### src/rtl/btn_cond_pkg.sv
// Shared types and constants for the push-button conditioner.
package btn_cond_pkg;

  typedef enum logic [1:0] {
    IDLE,
    PRESS_WAIT,
    PRESSED,
    RELEASE_WAIT
  } btn_state_t;

  localparam int unsigned DEF_DEBOUNCE_CYCLES = 4;
  localparam int unsigned DEF_HOLD_CYCLES     = 20;
  localparam int unsigned DEF_REPEAT_CYCLES   = 8;

  // One spare bit above the largest count so saturation never aliases a target value.
  function automatic int unsigned cnt_width(input int unsigned a,
                                            input int unsigned b,
                                            input int unsigned c);
    int unsigned m;
    m = a;
    if (b > m) m = b;
    if (c > m) m = c;
    return $clog2(m) + 1;
  endfunction

endpackage

### src/rtl/btn_conditioner_if.sv
// Button conditioner signal bundle: raw button in, conditioned events out.
interface btn_conditioner_if;
  logic btn_in;
  logic btn_level;
  logic press_pulse;
  logic release_pulse;
  logic repeat_pulse;

  modport master (
    output btn_in,
    input  btn_level,
    input  press_pulse,
    input  release_pulse,
    input  repeat_pulse
  );

  modport slave (
    input  btn_in,
    output btn_level,
    output press_pulse,
    output release_pulse,
    output repeat_pulse
  );
endinterface

### src/rtl/btn_sync.sv
// Two-flop synchroniser for a single asynchronous input, reset to 0.
module btn_sync (
  input  logic clk,
  input  logic reset,
  input  logic d,
  output logic q
);
  logic meta_q;
  logic sync_q;

  always_ff @(posedge clk or negedge reset) begin
    if (!reset) begin
      meta_q <= 1'b0;
      sync_q <= 1'b0;
    end else begin
      meta_q <= d;
      sync_q <= meta_q;
    end
  end

  assign q = sync_q;
endmodule

### src/rtl/btn_conditioner.sv
// Debounced push-button: synchroniser, debounce FSM, press/release pulses.
// Optional hold-to-repeat enabled by defining BTN_COND_AUTO_REPEAT_EN.
module btn_conditioner
  import btn_cond_pkg::*;
#(
  parameter int unsigned DEBOUNCE_CYCLES = DEF_DEBOUNCE_CYCLES,
  parameter int unsigned HOLD_CYCLES     = DEF_HOLD_CYCLES,
  parameter int unsigned REPEAT_CYCLES   = DEF_REPEAT_CYCLES
) (
  input  logic                clk,
  input  logic                reset,
  btn_conditioner_if.slave    bus
);
  localparam int unsigned CW = cnt_width(DEBOUNCE_CYCLES, HOLD_CYCLES, REPEAT_CYCLES);
  localparam logic [CW-1:0] DEB_LAST = CW'(DEBOUNCE_CYCLES - 1);

  logic s;

  btn_sync u_sync (
    .clk   (clk),
    .reset (reset),
    .d     (bus.btn_in),
    .q     (s)
  );

  btn_state_t    state_q, state_d;
  logic [CW-1:0] cnt_q, cnt_d;
  logic          level_q, level_d;
  logic          press_q, press_d;
  logic          rel_q, rel_d;
  logic          rpt_pulse_q, rpt_pulse_d;

  function automatic logic [CW-1:0] sat_inc(input logic [CW-1:0] v);
    return (v == '1) ? v : v + 1'b1;
  endfunction

  always_comb begin
    state_d = state_q;
    cnt_d   = cnt_q;
    level_d = level_q;
    press_d = 1'b0;
    rel_d   = 1'b0;
    case (state_q)
      IDLE: begin
        if (s) begin
          state_d = PRESS_WAIT;
          cnt_d   = '0;
        end
      end
      PRESS_WAIT: begin
        if (!s) begin
          state_d = IDLE;
          cnt_d   = '0;
        end else if (cnt_q == DEB_LAST) begin
          state_d = PRESSED;
          cnt_d   = '0;
          press_d = 1'b1;
          level_d = 1'b1;
        end else begin
          cnt_d = sat_inc(cnt_q);
        end
      end
      PRESSED: begin
        if (!s) begin
          state_d = RELEASE_WAIT;
          cnt_d   = '0;
        end
      end
      RELEASE_WAIT: begin
        if (s) begin
          state_d = PRESSED;
          cnt_d   = '0;
        end else if (cnt_q == DEB_LAST) begin
          state_d = IDLE;
          cnt_d   = '0;
          rel_d   = 1'b1;
          level_d = 1'b0;
        end else begin
          cnt_d = sat_inc(cnt_q);
        end
      end
      default: begin
        state_d = IDLE;
        cnt_d   = '0;
        level_d = 1'b0;
      end
    endcase
  end

`ifdef BTN_COND_AUTO_REPEAT_EN
  localparam logic [CW-1:0] HOLD_LAST = CW'(HOLD_CYCLES - 1);
  localparam logic [CW-1:0] RPT_LAST  = CW'(REPEAT_CYCLES - 1);

  logic [CW-1:0] hold_q, hold_d;
  logic [CW-1:0] rpt_q, rpt_d;
  logic          rpt_phase_q, rpt_phase_d;

  // Hold count runs only in PRESSED; RELEASE_WAIT leaves it frozen.
  always_comb begin
    hold_d      = hold_q;
    rpt_d       = rpt_q;
    rpt_phase_d = rpt_phase_q;
    rpt_pulse_d = 1'b0;
    if (press_d || rel_d) begin
      hold_d      = '0;
      rpt_d       = '0;
      rpt_phase_d = 1'b0;
    end else if (state_q == PRESSED) begin
      if (!rpt_phase_q) begin
        if (hold_q == HOLD_LAST) begin
          rpt_pulse_d = 1'b1;
          rpt_phase_d = 1'b1;
          rpt_d       = '0;
        end else begin
          hold_d = sat_inc(hold_q);
        end
      end else if (rpt_q == RPT_LAST) begin
        rpt_pulse_d = 1'b1;
        rpt_d       = '0;
      end else begin
        rpt_d = sat_inc(rpt_q);
      end
    end
  end

  always_ff @(posedge clk or negedge reset) begin
    if (!reset) begin
      hold_q      <= '0;
      rpt_q       <= '0;
      rpt_phase_q <= 1'b0;
    end else begin
      hold_q      <= hold_d;
      rpt_q       <= rpt_d;
      rpt_phase_q <= rpt_phase_d;
    end
  end
`else
  always_comb rpt_pulse_d = 1'b0;
`endif

  always_ff @(posedge clk or negedge reset) begin
    if (!reset) begin
      state_q     <= IDLE;
      cnt_q       <= '0;
      level_q     <= 1'b0;
      press_q     <= 1'b0;
      rel_q       <= 1'b0;
      rpt_pulse_q <= 1'b0;
    end else begin
      state_q     <= state_d;
      cnt_q       <= cnt_d;
      level_q     <= level_d;
      press_q     <= press_d;
      rel_q       <= rel_d;
      rpt_pulse_q <= rpt_pulse_d;
    end
  end

  assign bus.btn_level     = level_q;
  assign bus.press_pulse   = press_q;
  assign bus.release_pulse = rel_q;
  assign bus.repeat_pulse  = rpt_pulse_q;
endmodule

### src/flat_wrapper.sv
// flat-port wrapper written by rule: the top's interface ports become plain ports
module btn_conditioner_flat import btn_cond_pkg::*;
#(
  parameter int unsigned DEBOUNCE_CYCLES = DEF_DEBOUNCE_CYCLES,
  parameter int unsigned HOLD_CYCLES     = DEF_HOLD_CYCLES,
  parameter int unsigned REPEAT_CYCLES   = DEF_REPEAT_CYCLES
)
  (clk, reset, bus_btn_in, bus_btn_level, bus_press_pulse, bus_release_pulse, bus_repeat_pulse);
  btn_conditioner_if bus_i ();
  input  logic clk;
  input  logic reset;
  input wire logic [$bits(bus_i.btn_in)-1:0] bus_btn_in;
  output wire logic [$bits(bus_i.btn_level)-1:0] bus_btn_level;
  output wire logic [$bits(bus_i.press_pulse)-1:0] bus_press_pulse;
  output wire logic [$bits(bus_i.release_pulse)-1:0] bus_release_pulse;
  output wire logic [$bits(bus_i.repeat_pulse)-1:0] bus_repeat_pulse;
  assign bus_i.btn_in = bus_btn_in;
  assign bus_btn_level = bus_i.btn_level;
  assign bus_press_pulse = bus_i.press_pulse;
  assign bus_release_pulse = bus_i.release_pulse;
  assign bus_repeat_pulse = bus_i.repeat_pulse;
  btn_conditioner #(.DEBOUNCE_CYCLES(DEBOUNCE_CYCLES), .HOLD_CYCLES(HOLD_CYCLES), .REPEAT_CYCLES(REPEAT_CYCLES)) u_core (.clk(clk), .reset(reset), .bus(bus_i));
endmodule
### config.mk
export PLATFORM = ihp-sg13g2
export DESIGN_NAME = btn_conditioner_flat
export DESIGN_NICKNAME = d
export VERILOG_FILES = /design/src/rtl/btn_cond_pkg.sv /design/src/rtl/btn_conditioner_if.sv /design/src/rtl/btn_sync.sv /design/src/rtl/btn_conditioner.sv /design/src/flat_wrapper.sv
export SDC_FILE = /design/constraint.sdc
export NUM_CORES = 1
export LEC_CHECK = 0
export ABC_AREA = 1
export BUFFER_PORTS_ARGS = -buffer_cell sg13g2_buf_2
export CAP_MARGIN = 20
export CORE_AREA = 20 20 83 86
export CTS_BUF_LIST = sg13g2_buf_4
export DETAILED_ROUTE_END_ITERATION = 16
export DIE_AREA = 0 0 103 106
export GPL_ROUTABILITY_DRIVEN = 0
export PLACE_DENSITY = 0.55
export SYNTH_ARGS = -nofsm -noshare
export SYNTH_HDL_FRONTEND = slang
export SYNTH_HIERARCHICAL = 1
export SYNTH_SLANG_ARGS = --single-unit
### constraint.sdc
create_clock -name clk -period 1.8 [get_ports clk]
set_input_delay 0 -clock clk [delete_from_list [all_inputs] [get_ports clk]]
set_output_delay 0 -clock clk [all_outputs]
set_load 0.01 [all_outputs]
==> qor.yml, run 1 <==
clock_path_buffers: 2
cpLargestDelayFamily: "simple AND/OR/NAND/NOR gates"
yosysSeqAreaShare_pct: 58.3
postCtsHoldBufs: 1
slew_violations: 0
wl_metal4_um: 0
nets: 82
critPathArrivalTime_ns: 1.01
metal3WireLength_um: 625
rows: 16
clk_latency_ns: 0.17
initial_core_util_pct: 28.9
max_stage_delay_ns: 0.23
start_kind: "flip-flop"
final-setup-viol-count: 0
grt_pass1_wl_um: 2560
ys_ff_latch: 13
vdd_drop_max_mv: 2.94
syn_area_um2: 1090
slowest_stage: "dfrbpq_1"
clk_pin_slew_ns: 0.04
layout_commonest_cell: "nand2_1"
power_density_nw_per_um2: 608
min_period_ns: 0.952
syn_to_final_growth_pct: 10.1
num_io_pins: 7
antenna_found_initial: 0
stdcell_count: 78
drv_fanout: 0
finalSetupTns_ns: 0
avgSynthCellArea_um2: 16.1
place_inst: 73
core_area_um2: 3770
cts_buffers: 3
path_buf_inv: 0
power.total_mw: 0.732
syn_nets: 71
crit_fanout: 4
relSlewSlack_pct: 90.7
endpoint_kind: "flip-flop"
tightest_slew_ns: 0.233
post-place-ws_ns: 0.861
metal2_length_um: 856
cts_setup_buffers: 0
vias_per_cell: 5.46
post_drt_wl_per_cell_um: 19.0
synth.distinct_cells: 15
regArea_um2: 637
dr.pass1.iters: 4
cts_num_sinks: 13
crit_chain: "nand2_2 -> nor3_2 -> nand3_1 -> nand2_1 -> nand2_1 -> nand2_1"
hold_path_class: "in -> async"
nFillCells: 257
drt_iter0_markers: 22
die_x_um: 103
tapCellCount: 0
post-route-period-util_pct: 52.9
critPathKind: "reg -> reg"
multiInputGateArea_um2: 408
run_status: "completed"
ant_nets: 0
layout-drive-gt1-share_pct: 16.7
first_global_vias: 463
clockRootBuffer: "buf_4"
dieArea_um2: 10900
tritoncts: "done"
insertedDiodeCount: 0
drt_wl_total_um: 1480
dieHeight_um: 106
drv_cap: 0
grtUsageTotal_pct: 2.17
route.vias.total: 426
grt_overflow: 0
finalWorstSetupSlack_ns: 0.848
critical-path-top-cell-by-count: "nand2_1"
rsz0062_at_grt: "false"
cts_resized: 0
timing.fmax_mhz: 1050
required_ns: 1.86
hold_viol_final: 0
power_leakage_nw: 164
syn_inst: 68
grt_max_degree: 8
mostFrequentLayoutCells: "22 x nand2_1, 13 x dfrbpq_1, 7 x inv_1"
finClkSkew_ns: 0.000627
finalHoldWorstSlack_ns: 0.0614
drc: 0
ys.warnings.count: 5
cts-htree-levels: 1
numPortBuffers: 5
dpl.hpwl_um: 1150
==> cells in the mapped netlist <==
master,count,area [µm²]
buf_1,1,7.26
nor2_2,1,10.9
tielo,1,7.26
nand3_1,2,18.1
nor3_1,1,9.07
nand2_2,2,21.8
inv_1,6,32.7
nand2_1,22,160
o21ai_1,6,54.4
nor2b_2,1,12.7
nor3_2,1,16.3
xnor2_1,3,43.5
a21oi_1,2,18.1
dfrbpq_1,13,637
nor2_1,6,43.5
==> kinds of logic (layout without fill, tap and decap cells) <==
kind of cell	count (synthesis)	count (layout)	share of synthesized area, %
other cells	1	1	0.664
compound gates	8	8	6.64
xor+xnor	3	3	3.99
simple gates	36	36	26.7
buf+inv	7	17	3.65
flops	13	13	58.3
==> sequential cells by signal, summed over array words and instances (netlist names) <==
name / flops
u_core/u_sync/q: 1
u_core/u_sync/meta_q: 1
u_core/state_q: 2
u_core/bus.btn_level: 1
u_core/cnt_q: 6
u_core/bus.release_pulse: 1
u_core/bus.press_pulse: 1
==> metal layers <==
metal / vias to the layer above / share of wire (%) / track usage (%)
Metal5: - / 0 / 0
Metal3: 0 / 42 / 3.55
Metal4: 0 / 0 / 0
Metal2: 183 / 58 / 5.38
Metal1: 243 / - / -
==> report_power, final <==
part,internal (mW),switching [mW],total (mW)
registers,0.459,0.0270,0.486
logic,0.0505,0.0762,0.127
clock network,0.0630,0.0559,0.119
==> metrics by stage <==
step                      utilization, %  cell area [µm²]
after global routing                31.9             1200
after global placement              30.1             1140
final                               31.9             1200
after CTS                           31.9             1200
after detailed placement            30.1             1140
after floorplan                        -             1090
==> final timing paths <==
check / cells after the start / to / start / slack (ns)
min in group clk: 0 / u_core/u_sync/q / u_core/u_sync/meta_q / 0.20
worst min register to register: 0 / u_core/u_sync/q / u_core/u_sync/meta_q / 0.20
worst max register to register: 6 / u_core/cnt_q[3] / u_core/cnt_q[0] / 0.85
worst min-delay path: 1 / u_core/u_sync/meta_q / reset / 0.06
worst max-delay path: 6 / u_core/cnt_q[3] / u_core/cnt_q[0] / 0.85
max in group asynchronous: 2 / u_core/cnt_q[3] / reset / 1.46
==> area by class of cell <==
type | instances | area share (%)
Clock buffer | 3 | 3.62
Clock inverter | 1 | 0.452
Inverter | 6 | 2.71
Multi-Input combinational cell | 47 | 33.9
Sequential cell | 13 | 52.9
Tie cell | 1 | 0.603
Timing Repair Buffer | 7 | 5.73
No activity file was read; power rests on OpenSTA's default activity.
==> run 2, diff against run 1 <==
--- a/config.mk
+++ b/config.mk
@@ -5,7 +5,7 @@
 export SDC_FILE = /design/constraint.sdc
 export NUM_CORES = 1
 export LEC_CHECK = 0
-export ABC_AREA = 1
+export ABC_AREA = 0
 export BUFFER_PORTS_ARGS = -buffer_cell sg13g2_buf_2
 export CAP_MARGIN = 20
 export CORE_AREA = 20 20 83 86
@@ -13,7 +13,7 @@
 export DETAILED_ROUTE_END_ITERATION = 16
 export DIE_AREA = 0 0 103 106
 export GPL_ROUTABILITY_DRIVEN = 0
-export PLACE_DENSITY = 0.55
+export PLACE_DENSITY = 0.56
 export SYNTH_ARGS = -nofsm -noshare
 export SYNTH_HDL_FRONTEND = slang
 export SYNTH_HIERARCHICAL = 1
==> constraint.sdc (replaced) <==
create_clock -name clk -period 1 [get_ports clk]
set_input_delay 0 -clock clk [delete_from_list [all_inputs] [get_ports clk]]
set_output_delay 0 -clock clk [all_outputs]
set_load 0.01 [all_outputs]
==> qor.yml, run 2 <==
critPathArrivalTime_ns: 0.95  # was 1.01 ns
r2r-end: "u_core/state_q[1]"  # was u_core/cnt_q[3]
internal_power_mw: 1.02  # was 0.573 mW
use_metal2_pct: 5.70  # was 5.38%
finalSetupTns_ns: 0  # unchanged
p_comb_share_pct: 19.9  # was 17.3%
insertedDiodeCount: 0  # unchanged
initial_core_util_pct: 30.2  # was 28.9%
layout-drive-gt1-share_pct: 15.0  # was 16.7%
clock_path_buffers: 2  # unchanged
drc: 0  # unchanged
dieHeight_um: 106  # unchanged
rows: 16  # unchanged
synthTopCellsByArea: "dfrbpq_1 56%, o21ai_1 7.9%, nand2_1 4.5%, nand3b_1 4.5%, a21o_1 3.3%"  # was dfrbpq_1 58%, nand2_1 15%, o21ai_1 5.0%, nor2_1 4.0%, xnor2_1 4.0%
synth_top_area_share_pct: 55.8  # was 58.3%
synth_top_area_cell: "dfrbpq_1"  # unchanged
largest-register: "u_core/cnt_q"  # unchanged
synth_most_common_cell: "dfrbpq_1"  # was nand2_1
drt_iter0_markers: 14  # was 22
start_kind: "flip-flop"  # unchanged
crit_chain: "nand3b_1 -> nor4_2 -> buf_1 -> nand2_1 -> o21ai_1"  # was nand2_2 -> nor3_2 -> nand3_1 -> nand2_1 -> nand2_1 -> nand2_1
grt_pass1_wl_um: 2750  # was 2560 µm
tightest_slew_ns: 0.223  # was 0.233 ns
dpl.hpwl_um: 1230  # was 1150 µm
vdd_drop_max_mv: 6.37  # was 2.94 mV
die_x_um: 103  # unchanged
required_ns: 1.04  # was 1.86 ns
drv_fanout: 0  # unchanged
hold_viol_final: 0  # unchanged
reg2reg_depth: 5  # was 6
dr.pass1.iters: 4  # unchanged
cts_buffers: 3  # unchanged
path_depth: 5  # was 6
reg_top3: "u_core/cnt_q x6, u_core/state_q x2"  # unchanged
cts_num_sinks: 13  # unchanged
vias_per_cell: 5.95  # was 5.46
power_density_nw_per_um2: 991  # was 608 nW/µm²
ys_ff_latch: 13  # unchanged
run_status: "completed"  # unchanged
critPathKind: "reg -> reg"  # unchanged
mostFrequentLayoutCells: "13 x dfrbpq_1, 10 x o21ai_1, 7 x nand2_1"  # was 22 x nand2_1, 13 x dfrbpq_1, 7 x inv_1
cts-htree-levels: 1  # unchanged
route.vias.total: 476  # was 426
largest_reg_flops: 6  # unchanged
grt.metal3_usage_pct: 4.21  # was 3.55%
clk_latency_ns: 0.17  # about the same
critPathLaunch: "u_core/cnt_q[2]"  # was u_core/cnt_q[0]
power_leakage_nw: 158  # was 164 nW
seqPwrFrac_pct: 63.5  # was 66.4%
syn_to_final_growth_pct: 14.6  # was 10.1%
p_switching_mw: 0.272  # was 0.159 mW
ant_nets: 0  # unchanged
min_period_ns: 0.902  # was 0.952 ns
critPathCapture: "u_core/state_q[1]"  # was u_core/cnt_q[3]
post-route-util_pct: 34.7  # was 31.9%
grtUsageTotal_pct: 2.43  # was 2.17%
grt_max_degree: 9  # was 8
drv_cap: 0  # unchanged
crit_fanout: 3  # was 4
rsz0062_at_grt: "false"  # unchanged
synth_common_cells: "13 x dfrbpq_1, 10 x o21ai_1, 7 x nand2_1, 4 x inv_1, 4 x nand3b_1"  # was 22 x nand2_1, 13 x dfrbpq_1, 6 x inv_1, 6 x nor2_1, 6 x o21ai_1
cts_setup_buffers: 0  # unchanged
num_io_pins: 7  # unchanged
reg2reg_from: "u_core/cnt_q[2]"  # was u_core/cnt_q[0]
cpLargestDelayFamily: "simple AND/OR/NAND/NOR gates"  # unchanged
tritoncts: "done"  # unchanged
syn_area_um2: 1140  # was 1090 µm²
slew_violations: 0  # unchanged
dieArea_um2: 10900  # unchanged
finClkSkew_ns: 0.00281  # was 0.000627 ns
numPortBuffers: 5  # unchanged
grt_overflow: 0  # unchanged
endpoint_kind: "flip-flop"  # unchanged
first_global_vias: 489  # was 463
synth.distinct_cells: 21  # was 15
ff2ff_setup_slack_ns: 0.1  # was 0.85 ns
drt_wl_total_um: 1610  # was 1480 µm
timing.fmax_mhz: 1110  # was 1050 MHz
max_stage_delay_ns: 0.19  # was 0.23 ns
antenna_found_initial: 0  # unchanged
hold_path_class: "in -> async"  # unchanged
tapCellCount: 0  # unchanged
final-setup-viol-count: 0  # unchanged
post-route-period-util_pct: 90.2  # was 52.9%
relSlewSlack_pct: 91.1  # was 90.7%
busiest_layer: "Metal2"  # unchanged
pwr-share-clk_pct: 16.6  # was 16.3%
yosysSeqAreaShare_pct: 55.8  # was 58.3%
use_metal4_pct: 0  # unchanged
slowest_stage: "nor4_2"  # was dfrbpq_1
layout_commonest_cell: "dfrbpq_1"  # was nand2_1
syn_inst: 64  # was 68
nets: 84  # was 82
core_area_um2: 3770  # unchanged
ys.warnings.count: 5  # unchanged
syn_nets: 67  # was 71
path_buf_inv: 1  # was 0
swShare_pct: 21.0  # was 21.7%
avgSynthCellArea_um2: 17.8  # was 16.1 µm²
clk_pin_slew_ns: 0.05  # was 0.04 ns
synthFlopType: "dfrbpq_1"  # unchanged
post_drt_wl_per_cell_um: 20.1  # was 19.0 µm
clockRootBuffer: "buf_4"  # unchanged
==> run 2: layout make-up <==
| class | count | area (µm²) |
|---|---|---|
| inverter | 4 | 21.8 |
| clock inverter | 1 | 5.44 |
| multi-input combinational | 45 | 479 |
| tie | 1 | 7.26 |
| fill | 248 | 2470 |
| clock buffer | 3 | 43.5 |
| timing repair buffer | 13 | 114 |
| sequential | 13 | 637 |
==> run 2: how the worst min path moves through the flow <==
| stage | start | end | cells past startpoint |
|---|---|---|---|
| floorplan | bus_btn_in | u_core/u_sync/meta_q | 0 |
| global placement | bus_btn_in | u_core/u_sync/meta_q | 1 |
| detailed placement | bus_btn_in | u_core/u_sync/meta_q | 1 |
| CTS | reset | u_core/u_sync/meta_q | 1 |
| global route | reset | u_core/cnt_q[0] | 1 |
| finish | reset | u_core/u_sync/meta_q | 1 |
==> run 2: repair_timing <==
action,in CTS,in global routing
setup endpoints to repair,0,2
hold buffers,1,0
hold endpoints to repair,1,0
resized for setup,0,2
==> run 2: worst reg2reg max path: stages (launching register included) <==
cell and delay [ns]:
dfrbpq_1 0.18, nand3b_1 0.17, nor4_2 0.19, buf_1 0.14
nand2_1 0.06, o21ai_1 0.04
==> run 2: kinds of logic (layout without fill, tap and decap cells) <==
logic type / Yosys count / count (layout) / share of synthesized area, %
simple gates: 27 / 27 / 23.7
compound gates: 15 / 15 / 12.9
xor+xnor: 1 / 1 / 1.27
mux: 2 / 2 / 3.18
buf+inv: 5 / 21 / 2.54
other cells: 1 / 1 / 0.636
flops: 13 / 13 / 55.8
==> run 2: through the flow <==
stage	worst slack [ns]	instance area [µm²]	std cells	hold slack, ns	total power, mW
after floorplan	0.102	1140	64	0.0322	1.00
after global placement	0.0761	1230	75	0.0912	1.08
after detailed placement	0.0917	1230	75	0.0910	1.08
after CTS	0.0675	1300	80	0.0449	1.30
after global routing	0.0224	1310	80	0.0439	1.37
final	0.0977	1310	80	0.0446	1.30
==> run 2: power groups by stage <==
stage | registers, mW | logic, mW | clock network (mW)
after floorplan | 0.849 | 0.154 | 0
after global placement | 0.831 | 0.251 | 0
after detailed placement | 0.832 | 0.252 | 0
after CTS | 0.823 | 0.256 | 0.223
after global routing | 0.829 | 0.292 | 0.244
final | 0.823 | 0.258 | 0.215
==> run 2: routing by layer <==
metal	up-vias	wire length [µm]
Metal5	-	0
Metal3	2	782
Metal2	208	818
Metal1	266	-
Metal4	0	6
